File: config.mk
export PLATFORM = asap7
export DESIGN_NAME = down_timer
export DESIGN_NICKNAME = d
export VERILOG_FILES = /design/src/rtl/counter_pkg.sv /design/src/rtl/tick_prescaler.sv /design/src/rtl/down_timer.sv
export SDC_FILE = /design/constraint.sdc
export NUM_CORES = 1
export LEC_CHECK = 0
export ABC_AREA = 0
export BUFFER_PORTS_ARGS = -buffer_cell BUFx2_ASAP7_75t_R
export CORE_MARGIN = 1.5
export CORE_UTILIZATION = 50
export CORNER = TC
export CTS_BUF_LIST = BUFx8_ASAP7_75t_R
export DETAILED_ROUTE_END_ITERATION = 10
export GPL_ROUTABILITY_DRIVEN = 1
export GPL_TIMING_DRIVEN = 0
export PLACE_DENSITY = 0.75
export RECOVER_POWER = 50
export REMOVE_ABC_BUFFERS = 1
export SKIP_LAST_GASP = 1
export SLEW_MARGIN = 10
export SYNTH_ARGS = -nofsm -noshare
export SYNTH_HDL_FRONTEND = slang
export SYNTH_HIERARCHICAL = 1
export SYNTH_MINIMUM_KEEP_SIZE = 0
export SYNTH_SLANG_ARGS = --single-unit
File: constraint.sdc
# times in ps, capacitances in fF
create_clock -name i_sysclk -period 374 [get_ports i_sysclk]
set_clock_uncertainty 20 [all_clocks]
set_input_delay 18.7 -clock i_sysclk [delete_from_list [all_inputs] [get_ports i_sysclk]]
set_output_delay 18.7 -clock i_sysclk [all_outputs]
set_load 1 [all_outputs]
File: src/rtl/counter_pkg.sv
// Shared types and default sizes for the down_timer block.
package counter_pkg;

    typedef enum logic [1:0] {
        IDLE = 2'd0,
        RUN  = 2'd1,
        DONE = 2'd2
    } state_t;

    localparam int DEF_WIDTH = 16;
    localparam int DEF_PSC_W = 8;

endpackage

File: src/rtl/tick_prescaler.sv
// Tick divider for down_timer: one tick every i_prescale+1 enabled clocks.
module tick_prescaler #(
    parameter int PSC_W = 8
) (
    input  logic             i_sysclk,
    input  logic             i_sysrst_n,
    input  logic             i_clr,
    input  logic             i_en,
    input  logic [PSC_W-1:0] i_prescale,
    output logic             o_tick
);

    logic [PSC_W-1:0] psc_q;

    // >= keeps the divider from running a full wrap if i_prescale shrinks mid-count
    assign o_tick = i_en && (psc_q >= i_prescale);

    always_ff @(posedge i_sysclk or negedge i_sysrst_n) begin
        if (!i_sysrst_n) begin
            psc_q <= '0;
        end else if (i_clr) begin
            psc_q <= '0;
        end else if (i_en) begin
            if (o_tick) begin
                psc_q <= '0;
            end else begin
                psc_q <= psc_q + 1'b1;
            end
        end
    end

endmodule

File: src/rtl/down_timer.sv
// Loadable down-counter timer with one-shot and auto-reload modes.
// Optional tick prescaler is built when DOWN_TIMER_PRESCALER_EN is defined.
module down_timer
    import counter_pkg::*;
#(
    parameter int WIDTH = DEF_WIDTH,
    parameter int PSC_W = DEF_PSC_W
) (
    input  logic             i_sysclk,
    input  logic             i_sysrst_n,
    input  logic             i_ld,
    input  logic [WIDTH-1:0] i_ld_data,
    input  logic             i_start,
    input  logic             i_stop,
    input  logic             i_periodic,
`ifdef DOWN_TIMER_PRESCALER_EN
    input  logic [PSC_W-1:0] i_prescale,
`endif
    output logic [WIDTH-1:0] o_cnt_data,
    output logic             o_busy,
    output logic             o_tc,
    output logic             o_done,
    output state_t           o_dbg_state
);

    state_t           state_q, state_d;
    logic [WIDTH-1:0] cnt_q, cnt_d;
    logic [WIDTH-1:0] reload_q, reload_d;
    logic             tc_q, tc_d;
    logic             tick;

`ifdef DOWN_TIMER_PRESCALER_EN
    tick_prescaler #(
        .PSC_W(PSC_W)
    ) u_tick_prescaler (
        .i_sysclk   (i_sysclk),
        .i_sysrst_n (i_sysrst_n),
        .i_clr      (i_ld | i_stop | i_start),
        .i_en       (state_q == RUN),
        .i_prescale (i_prescale),
        .o_tick     (tick)
    );
`else
    // Every RUN clock is a tick; PSC_W only matters to the prescaled build.
    assign tick = (state_q == RUN) && (PSC_W > 0);
`endif

    always_ff @(posedge i_sysclk or negedge i_sysrst_n) begin
        if (!i_sysrst_n) begin
            state_q  <= IDLE;
            cnt_q    <= '0;
            reload_q <= '0;
            tc_q     <= 1'b0;
        end else begin
            state_q  <= state_d;
            cnt_q    <= cnt_d;
            reload_q <= reload_d;
            tc_q     <= tc_d;
        end
    end

    // Control priority: load, stop, start, then counting.
    always_comb begin
        state_d  = state_q;
        cnt_d    = cnt_q;
        reload_d = reload_q;
        tc_d     = 1'b0;
        if (i_ld) begin
            reload_d = i_ld_data;
            cnt_d    = i_ld_data;
            state_d  = IDLE;
        end else if (i_stop) begin
            state_d = IDLE;
        end else if (i_start) begin
            cnt_d   = reload_q;
            state_d = RUN;
        end else if (state_q == RUN && tick) begin
            if (cnt_q != '0) begin
                cnt_d = cnt_q - 1'b1;
            end else begin
                tc_d = 1'b1;
                if (i_periodic) begin
                    cnt_d = reload_q;
                end else begin
                    state_d = DONE;
                end
            end
        end
        if (!(state_q inside {IDLE, RUN, DONE})) begin
            state_d = IDLE;
        end
    end

    assign o_cnt_data  = cnt_q;
    assign o_busy      = (state_q == RUN);
    assign o_done      = (state_q == DONE);
    assign o_tc        = tc_q;
    assign o_dbg_state = state_q;

endmodule

==> flow_summary.json, run 1 <==
{
  "cts-htree-levels": 2,
  "yosys_warnings": 32,
  "crit_fanout": 11,
  "vdd_drop_max_mv": 2.25,
  "drcViolationCount": 0,
  "async_reset_ff_share_pct": 100,
  "powerDensity_nw_per_um2": 7770,
  "drt_iter0_drc": 74,
  "gp_congestion": 0.527,
  "die_area_sq_um": 117,
  "grt.total_usage_pct": 7.08,
  "via_per_inst": 6.52,
  "area_growth_pct": 32.1,
  "max_freq_mhz": 2760,
  "post-route-period-util_pct": 97.0,
  "maxSlewViolCount": 0,
  "cts_tree": "done",
  "nNetsFinal": 347,
  "design_power_total_uw": 312,
  "synth-seq-cells": 35,
  "grt_pass1_vias": 2299,
  "setup_tns_ps": 0,
  "drive_above_1_share_pct": 40.8,
  "ant_nets": 0,
  "wl_per_cell_um": 1.73,
  "static-leakage-power_nw": 25.9,
  "layout_common_cells": "72 x BUFx2, 35 x DFFASRHQNx1, 35 x TIEHIx1",
  "cap_viol_max_count": 0,
  "insertion_delay_ps": 47,
  "start_util_pct": 51.7,
  "num_io_pins": 43,
  "setup_violations": 0,
  "grt_overflow": 0,
  "rsz0062_at_grt": "false",
  "tightest_slew_ps": 191,
  "path_class": "reg2reg",
  "dr.pass1.iters": 4,
  "vias": 2489,
  "dp.final_hpwl_um": 422,
  "grt_pass1_wl_um": 1050,
  "grt_max_degree": 45,
  "antenna_cells": 0,
  "critPathArrivalTime_ps": 385,
  "hold_class": "in2reg",
  "rows": 28,
  "end_kind": "register",
  "postSynthAreaPerCell_sq_um": 0.143,
  "hold_viol": 0,
  "cts_buffers": 5,
  "cts-root-buf": "BUFx8",
  "die-height_um": 10.8,
  "synthTopCellsByArea": "DFFASRHQNx1 44%, XNOR2x2 5.8%, NAND2x1 5.2%",
  "drt_wl_total_um": 662,
  "status": "completed",
  "layout_commonest_cell": "BUFx2",
  "startpoint_type": "register",
  "required_ps": 396,
  "die_width_um": 10.8,
  "relSlewSlack_pct": 40.3,
  "clock_sinks": 35,
  "synthFlopType": "DFFASRHQNx1",
  "clkTransAtPathRegs_ps": 15,
  "yosysSeqAreaShare_pct": 43.7,
  "cts_buffer_depth": 2,
  "portBuffers": 42,
  "syn_area_sq_um": 30.4,
  "syn_inst": 212,
  "synth.top_cell.area_share_pct": 43.7,
  "post-route-min-period_ps": 363,
  "yosysTopAreaCell": "DFFASRHQNx1",
  "core_sq_um": 58.8,
  "synth.distinct_cells": 29
}
worst max-delay path: stages, from the launching register on:
cell and delay, ps:
DFFASRHQNx1 74, AND4x2 52, AND4x2 54, AND4x1 47
AO221x2 32, BUFx6f 24, AOI211x1 13, AO221x1 35
logic make-up (layout without fill, tap and decap cells):
| family | Yosys count | count (layout) | share of synthesized area (%) |
|---|---|---|---|
| flip-flops | 35 | 35 | 43.7 |
| buffers and inverters | 40 | 119 | 8.01 |
| AO/OA/AOI/OAI | 56 | 57 | 21.3 |
| AND/OR/NAND/NOR | 68 | 68 | 20.6 |
| other | 1 | 35 | 0.144 |
| XOR/XNOR | 12 | 12 | 6.33 |
registers in the layout, summed over array words and instances (netlist names):
signal	cells
o_cnt_data	16
o_dbg_state	2
o_tc	1
reload_q	16
per-layer routing:
layer  part of all wire (%)  routed length, um  GRT usage [%]
M3                       47                314           14.2
M7                        0                  0              0
M4                       11                 74           2.73
M6                        0                  0              0
M2                       37                246           15.3
M5                      3.9                 26           2.24
cells in the mapped netlist, types with 3 or more instances:
cell / count
OR2x2: 9
AOI211x1: 3
AO21x1: 13
NAND2x1: 18
OA21x2: 10
INVx1: 29
AND3x1: 8
DFFASRHQNx1: 35
NOR2x1: 11
AND4x1: 7
AND5x1: 6
AO32x1: 10
AO221x1: 5
AOI21x1: 9
BUFx2: 6
XNOR2x2: 11
AND2x2: 6
metrics by stage:
step / hold WS, ps / cells / instance area, sq um / setup slack [ps] / utilization [%]
finish: 0.773 / 382 / 40.1 / 11.4 / 68.3
global route: 2.02 / 382 / 40.1 / 4.04 / 68.3
CTS: 0.291 / 376 / 39.4 / 2.61 / 67.1
detailed placement: 23.8 / 333 / 35.4 / -93.6 / 60.2
global placement: 23.5 / 333 / 35.4 / -92.2 / 60.2
floorplan: -22.5 / 235 / 30.7 / -52.9 / -
where the power goes:
part	internal, mW	switching [mW]	leakage, nW	total, mW
clock	0.0561	0.0408	1.56	0.0969
combinational	0.0514	0.0450	18.3	0.0965
sequential	0.105	0.0131	6.12	0.118
total	0.213	0.0989	25.9	0.312
path summary, 6_finish.rpt:
check / startpoint / to / slack, ps / cells past startpoint
min in group asynchronous: i_sysrst_n / reload_q[0]$_DFFE_PN0P_ / 7 / 3
max in group asynchronous: i_sysrst_n / o_dbg_state[0]$_DFFE_PN0P_ / 291 / 3
setup / recovery: o_cnt_data[0]$_DFFE_PN0P_ / o_cnt_data[14]$_DFFE_PN0P_ / 11 / 7
hold / removal: i_stop / o_dbg_state[0]$_DFFE_PN0P_ / 0.8 / 4
setup reg to reg: o_cnt_data[0]$_DFFE_PN0P_ / o_cnt_data[14]$_DFFE_PN0P_ / 11 / 7
hold reg to reg: o_cnt_data[2]$_DFFE_PN0P_ / o_cnt_data[2]$_DFFE_PN0P_ / 46 / 1
area by class of cell:
type,instances,area (sq um)
flip-flops and latches,35,13.3
clock inverters,2,0.131
repair buffers,82,6.24
inverters,29,1.27
multi-input cells,137,15.0
well taps,56,1.63
clock buffers,6,1.05
fillers,341,18.7
tie cells,35,1.53
timing repair:
action	in CTS	in global routing
resized for setup	3	1
endpoints found under the setup margin	16	12
endpoints found under the hold margin	63	0
hold buffers	30	0
pin swaps	0	1
gates cloned	1	0
setup buffers	4	6
No activity file was read; power rests on OpenSTA's default activity.
==> run 2: changes to the inputs <==
--- a/config.mk
+++ b/config.mk
@@ -7,14 +7,16 @@
 export LEC_CHECK = 0
 export ABC_AREA = 0
 export BUFFER_PORTS_ARGS = -buffer_cell BUFx2_ASAP7_75t_R
+export CELL_PAD_IN_SITES_DETAIL_PLACEMENT = 1
+export CELL_PAD_IN_SITES_GLOBAL_PLACEMENT = 1
 export CORE_MARGIN = 1.5
-export CORE_UTILIZATION = 50
+export CORE_UTILIZATION = 46
 export CORNER = TC
 export CTS_BUF_LIST = BUFx8_ASAP7_75t_R
 export DETAILED_ROUTE_END_ITERATION = 10
 export GPL_ROUTABILITY_DRIVEN = 1
 export GPL_TIMING_DRIVEN = 0
-export PLACE_DENSITY = 0.75
+export PLACE_DENSITY = 0.84
 export RECOVER_POWER = 50
 export REMOVE_ABC_BUFFERS = 1
 export SKIP_LAST_GASP = 1
==> flow_summary.json, run 2 (synthesis gave the netlist of run 1 again) <==
{
  "grt_max_degree": 45,
  "relSlewSlack_pct": 37.5,
  "drcViolationCount": 0,
  "portBuffers": 42,
  "die_width_um": 11.1,
  "switching_power_uw": 94.7,
  "powerDensity_nw_per_um2": 7470,
  "vdd_drop_max_mv": 2.01,
  "regArea_sq_um": 13.3,
  "cap_viol_max_count": 0,
  "startpoint_type": "register",
  "critPathArrivalTime_ps": 390,
  "start_util_pct": 47.9,
  "grt.total_usage_pct": 6.85,
  "dp.final_hpwl_um": 475,
  "cts_tree": "done",
  "drt_iter0_drc": 71,
  "cts-root-buf": "BUFx8",
  "grt_overflow": 0,
  "multi_input_area_sq_um": 15.0,
  "power.share.switching_pct": 31.7,
  "vias": 2549,
  "clkTransAtPathRegs_ps": 14,
  "cp_slowest_stage_delay_ps": 71,
  "antenna_cells": 0,
  "ant_nets": 0,
  "p_clk_share_pct": 27.2,
  "layout_commonest_cell": "BUFx2",
  "cp_slowest_cell": "DFFASRHQNx1",
  "clock_sinks": 35,
  "pwr-share-comb_pct": 33.1,
  "crit_chain": "AND4x2 > AND4x2 > AND4x1 > AO221x2 > BUFx6f > AOI211x1 > AO221x1",
  "drt_wl_total_um": 725,
  "rows": 29,
  "nNetsFinal": 347,
  "maxSlewViolCount": 0,
  "die-height_um": 11.1,
  "die_area_sq_um": 124,
  "layout_common_cells": "72 x BUFx2, 35 x DFFASRHQNx1, 35 x TIEHIx1",
  "cts-htree-levels": 2,
  "core_sq_um": 63.4,
  "via_per_inst": 6.67,
  "hold_viol": 0,
  "insertion_delay_ps": 47,
  "max_freq_mhz": 2710,
  "intPower_uw": 204,
  "tightest_slew_ps": 200,
  "cts_buffer_depth": 2,
  "hold_class": "in2reg",
  "num_io_pins": 43,
  "crit_fanout": 11,
  "post-route-period-util_pct": 98.6,
  "whs_ps": 1.11,
  "static-leakage-power_nw": 25.5,
  "cts_buffers": 5,
  "area_growth_pct": 31.4,
  "end_kind": "register",
  "post-route-min-period_ps": 369,
  "gp_congestion": 0.551,
  "path_class": "reg2reg",
  "setup_violations": 0,
  "grt_pass1_vias": 2269,
  "dr.pass1.iters": 2,
  "fillers": 500,
  "status": "completed",
  "p_seq_share_pct": 39.7,
  "wl_per_cell_um": 1.90,
  "grt_pass1_wl_um": 1100,
  "drive_above_1_share_pct": 40.1,
  "postLayoutCoreUtil_pct": 62.9,
  "critPathMostFrequentCell": "AND4x2",
  "required_ps": 395
}
-- run 2: cell types whose count changed in the layout (fill, tap and decap cells not counted) --
cell / previous run / this run
INVx3: 1 / 0
BUFx8: 6 / 5
INVx1: 29 / 30
INVx2: 1 / 0
-- run 2: per-layer routing --
metal / global-route usage (%) / routed length [um]
M2: 14.8 / 261
M3: 14.3 / 373
M4: 2.47 / 67
M5: 1.54 / 22
M6: 0 / 0
M7: 0 / 0
-- run 2: final cells by class --
type / count / share of cell area (%)
Clock buffer: 5 / 2.19
Tap cell: 58 / 4.24
Multi-Input combinational cell: 137 / 37.6
Sequential cell: 35 / 33.2
Inverter: 29 / 3.18
Timing Repair Buffer: 82 / 15.6
Tie cell: 35 / 3.83
Clock inverter: 1 / 0.110
-- run 2: path summary, 6_finish.rpt --
kind                                            from                          to  slack [ps]  depth (start not counted)
min reg2reg                o_cnt_data[9]$_DFFE_PN0P_   o_cnt_data[9]$_DFFE_PN0P_          44                          1
min                                           i_stop  o_dbg_state[0]$_DFFE_PN0P_           1                          4
min in group asynchronous                 i_sysrst_n     reload_q[3]$_DFFE_PN0P_           8                          3
max reg2reg                o_cnt_data[0]$_DFFE_PN0P_  o_cnt_data[10]$_DFFE_PN0P_           5                          7
max in group asynchronous                 i_sysrst_n  o_cnt_data[11]$_DFFE_PN0P_         292                          3
max                        o_cnt_data[0]$_DFFE_PN0P_  o_cnt_data[10]$_DFFE_PN0P_           5                          7
-- run 2: per-stage QoR --
stage	instance area, sq um	setup TNS (ps)	setup WS [ps]	total power, mW	std cells
6_report	39.9	0	5.31	0.298	382
5_1_grt	39.9	-1.92	-1.01	0.308	382
4_1_cts	39.1	0	3.20	0.292	375
3_5_place_dp	35.5	-960	-94.6	0.205	335
3_3_place_gp	35.5	-941	-94.0	0.203	335
2_1_floorplan	30.7	-344	-52.9	0.178	235
-- run 2: timing repair --
| action | in CTS | in global routing |
|---|---|---|
| pin swaps | 0 | 2 |
| resized for setup | 3 | 1 |
| setup buffers | 3 | 7 |
| hold buffers | 30 | 0 |
| setup endpoints to repair | 16 | 14 |
| cloned | 1 | 0 |
| endpoints found under the hold margin | 59 | 0 |
-- run 2: power by group through the flow --
stage | registers, mW | clock network (mW) | logic [mW]
finish | 0.118 | 0.0811 | 0.0988
global route | 0.119 | 0.0846 | 0.104
CTS | 0.119 | 0.0815 | 0.0920
detailed placement | 0.120 | 0 | 0.0842
global placement | 0.120 | 0 | 0.0831
floorplan | 0.118 | 0 | 0.0596
-- run 2: critical path, delay by kind of cell, from the launching register on --
| family | cells | cell delay, ps |
|---|---|---|
| DFF | 1 | 71 |
| and+or+nand+nor | 3 | 158 |
| buffers and inverters | 1 | 24 |
| AOI/OAI and AO/OA | 3 | 86 |
==> run 3: changes to the inputs <==
--- a/config.mk
+++ b/config.mk
@@ -5,7 +5,7 @@
 export SDC_FILE = /design/constraint.sdc
 export NUM_CORES = 1
 export LEC_CHECK = 0
-export ABC_AREA = 0
+export ABC_AREA = 1
 export BUFFER_PORTS_ARGS = -buffer_cell BUFx2_ASAP7_75t_R
 export CELL_PAD_IN_SITES_DETAIL_PLACEMENT = 1
 export CELL_PAD_IN_SITES_GLOBAL_PLACEMENT = 1
==> flow_summary.json, run 3 <==
{
  "finalWorstSetupSlack_ps": 26.1,
  "yosysTopAreaCell": "DFFASRHQNx1",
  "grt.total_usage_pct": 6.74,
  "crit_chain": "NAND2x2 > NOR2x2 > NAND3x1 > OAI21x1 > INVx2 > OAI21x1 > OAI21x1",
  "post-route-period-util_pct": 93.0,
  "die_area_sq_um": 144,
  "async_reset_ff_share_pct": 100,
  "clkTransAtPathRegs_ps": 15,
  "nNetsFinal": 422,
  "cap_viol_max_count": 0,
  "hold_viol": 0,
  "cts-htree-levels": 2,
  "cts_buffers": 5,
  "postPlaceCellArea_sq_um": 43.0,
  "drt_iter0_drc": 55,
  "dp.final_hpwl_um": 563,
  "critPathMostFrequentCell": "OAI21x1",
  "max_freq_mhz": 2870,
  "syn_inst": 299,
  "postSynthAreaPerCell_sq_um": 0.125,
  "rows": 32,
  "layout_common_cells": "63 x BUFx2, 55 x NAND2x1, 49 x INVx1",
  "grt_pass1_wl_um": 1290,
  "placedCellCount": 432,
  "ant_nets": 0,
  "die-height_um": 12,
  "end_kind": "register",
  "post-route-min-period_ps": 348,
  "worst_path_dominant_cell_family": "simple AND/OR/NAND/NOR gates",
  "die_width_um": 12,
  "dr.pass1.iters": 2,
  "grt_pass1_vias": 2709,
  "path_class": "reg2reg",
  "crit_fanout": 10,
  "cts_tree": "done",
  "critPathArrivalTime_ps": 358,
  "cts_buffer_depth": 2,
  "status": "completed",
  "hold_class": "in2reg",
  "vdd_drop_max_mv": 1.98,
  "layout_commonest_cell": "BUFx2",
  "drcViolationCount": 0,
  "static-leakage-power_nw": 30.1,
  "synthTopCellsByArea": "DFFASRHQNx1 36%, NAND2x1 13%, OAI21x1 9.4%",
  "cts-root-buf": "BUFx8",
  "num_io_pins": 43,
  "synth-seq-cells": 35,
  "portBuffers": 42,
  "maxSlewViolCount": 0,
  "setup_tns_ps": 0,
  "grt_max_degree": 34,
  "rsz0062_at_grt": "false",
  "startpoint_type": "register",
  "synthTopCellsByCount": "55 x NAND2x1, 49 x INVx1, 35 x DFFASRHQNx1",
  "design_area_sq_um": 46.4,
  "required_ps": 384,
  "fillers": 608,
  "crit_buf_inv": 1,
  "synthFlopType": "DFFASRHQNx1",
  "synth.distinct_cells": 25,
  "antenna_cells": 0,
  "clock_sinks": 35,
  "syn_area_sq_um": 37.3,
  "gp_congestion": 0.537,
  "yosysSeqAreaShare_pct": 35.6,
  "core_sq_um": 77.4,
  "yosys_warnings": 32,
  "synth.top_cell.area_share_pct": 35.6,
  "area_growth_pct": 24.4,
  "insertion_delay_ps": 48,
  "tightest_slew_ps": 150,
  "vias": 2756,
  "setup_violations": 0,
  "start_util_pct": 48.1,
  "yosysMostFrequentCell": "NAND2x1",
  "powerDensity_nw_per_um2": 7600,
  "relSlewSlack_pct": 53.1,
  "grt_overflow": 0,
  "wl_per_cell_um": 1.65,
  "cp_slowest_stage_delay_ps": 80,
  "cp_slowest_cell": "DFFASRHQNx1",
  "via_per_inst": 5.93,
  "drive_above_1_share_pct": 29.9,
  "place_ws_ps": -14.6,
  "fin_cells": 465,
  "drt_wl_total_um": 768
}
==> run 3: cell type report <==
cell class	count	area, sq um	area share, %
Tie cell	35	1.53	3.30
Clock buffer	7	1.22	2.64
Sequential cell	35	13.3	28.6
Clock inverter	1	0.0437	0.0943
Inverter	52	2.33	5.03
Timing Repair Buffer	68	5.32	11.5
Multi-Input combinational cell	203	20.8	44.8
Tap cell	64	1.87	4.03
==> run 3: stage by stage <==
step	utilization [%]	hold WS, ps	power, mW
6_report	59.9	5.05	0.352
5_1_grt	59.9	5.76	0.366
4_1_cts	59.8	4.56	0.355
3_5_place_dp	55.6	23.8	0.246
3_3_place_gp	55.3	23.6	0.243
2_1_floorplan	-	-22.5	0.217
==> run 3: logic make-up after synthesis <==
group                  share of synthesized area, %
flip-flops                                     35.6
other                                         0.117
XOR/XNOR                                       1.72
AO/OA/AOI/OAI                                  19.4
AND/OR/NAND/NOR                                34.6
buffers and inverters                          8.53
==> run 3: routing by layer <==
metal	vias to the layer above	routed length, um	GRT usage (%)
M1	1083	-	-
M4	29	64	2.27
M3	123	377	13.6
M5	0	25	2.06
M7	-	0	0
M2	1521	300	14.8
M6	0	0	0
==> run 3: worst min-delay path: stages <==
cell and delay (ps):
BUFx2 15, AND2x2 19, INVx1 8, OA21x2 18, INVx1 7
==> run 3: final timing paths <==
kind                       slack, ps                         to  cells after the start                       from
max in group asynchronous        261             o_tc$_DFF_PN0_                      5                 i_sysrst_n
setup reg to reg                  26  o_cnt_data[1]$_DFFE_PN0P_                      7  o_cnt_data[0]$_DFFE_PN0P_
hold / removal                     5    reload_q[8]$_DFFE_PN0P_                      5               i_ld_data[8]
setup / recovery                  26  o_cnt_data[1]$_DFFE_PN0P_                      7  o_cnt_data[0]$_DFFE_PN0P_
hold reg to reg                   51    reload_q[9]$_DFFE_PN0P_                      2    reload_q[9]$_DFFE_PN0P_
min in group asynchronous          5  o_cnt_data[5]$_DFFE_PN0P_                      5                 i_sysrst_n
==> run 3: power breakdown <==
part	internal (mW)	leakage (nW)	switching (mW)	total, mW
combinational	0.0533	22.4	0.0767	0.130
sequential	0.104	6.03	0.0144	0.119
clock	0.0638	1.70	0.0399	0.104
total	0.221	30.1	0.131	0.352
==> run 3: repair_timing <==
item / in CTS / in global routing
setup endpoints to repair: 12 / 7
endpoints found under the hold margin: 53 / 0
resized for setup: 0 / 1
hold buffers: 21 / 0
pin swaps: 3 / 0
setup buffers: 4 / 0
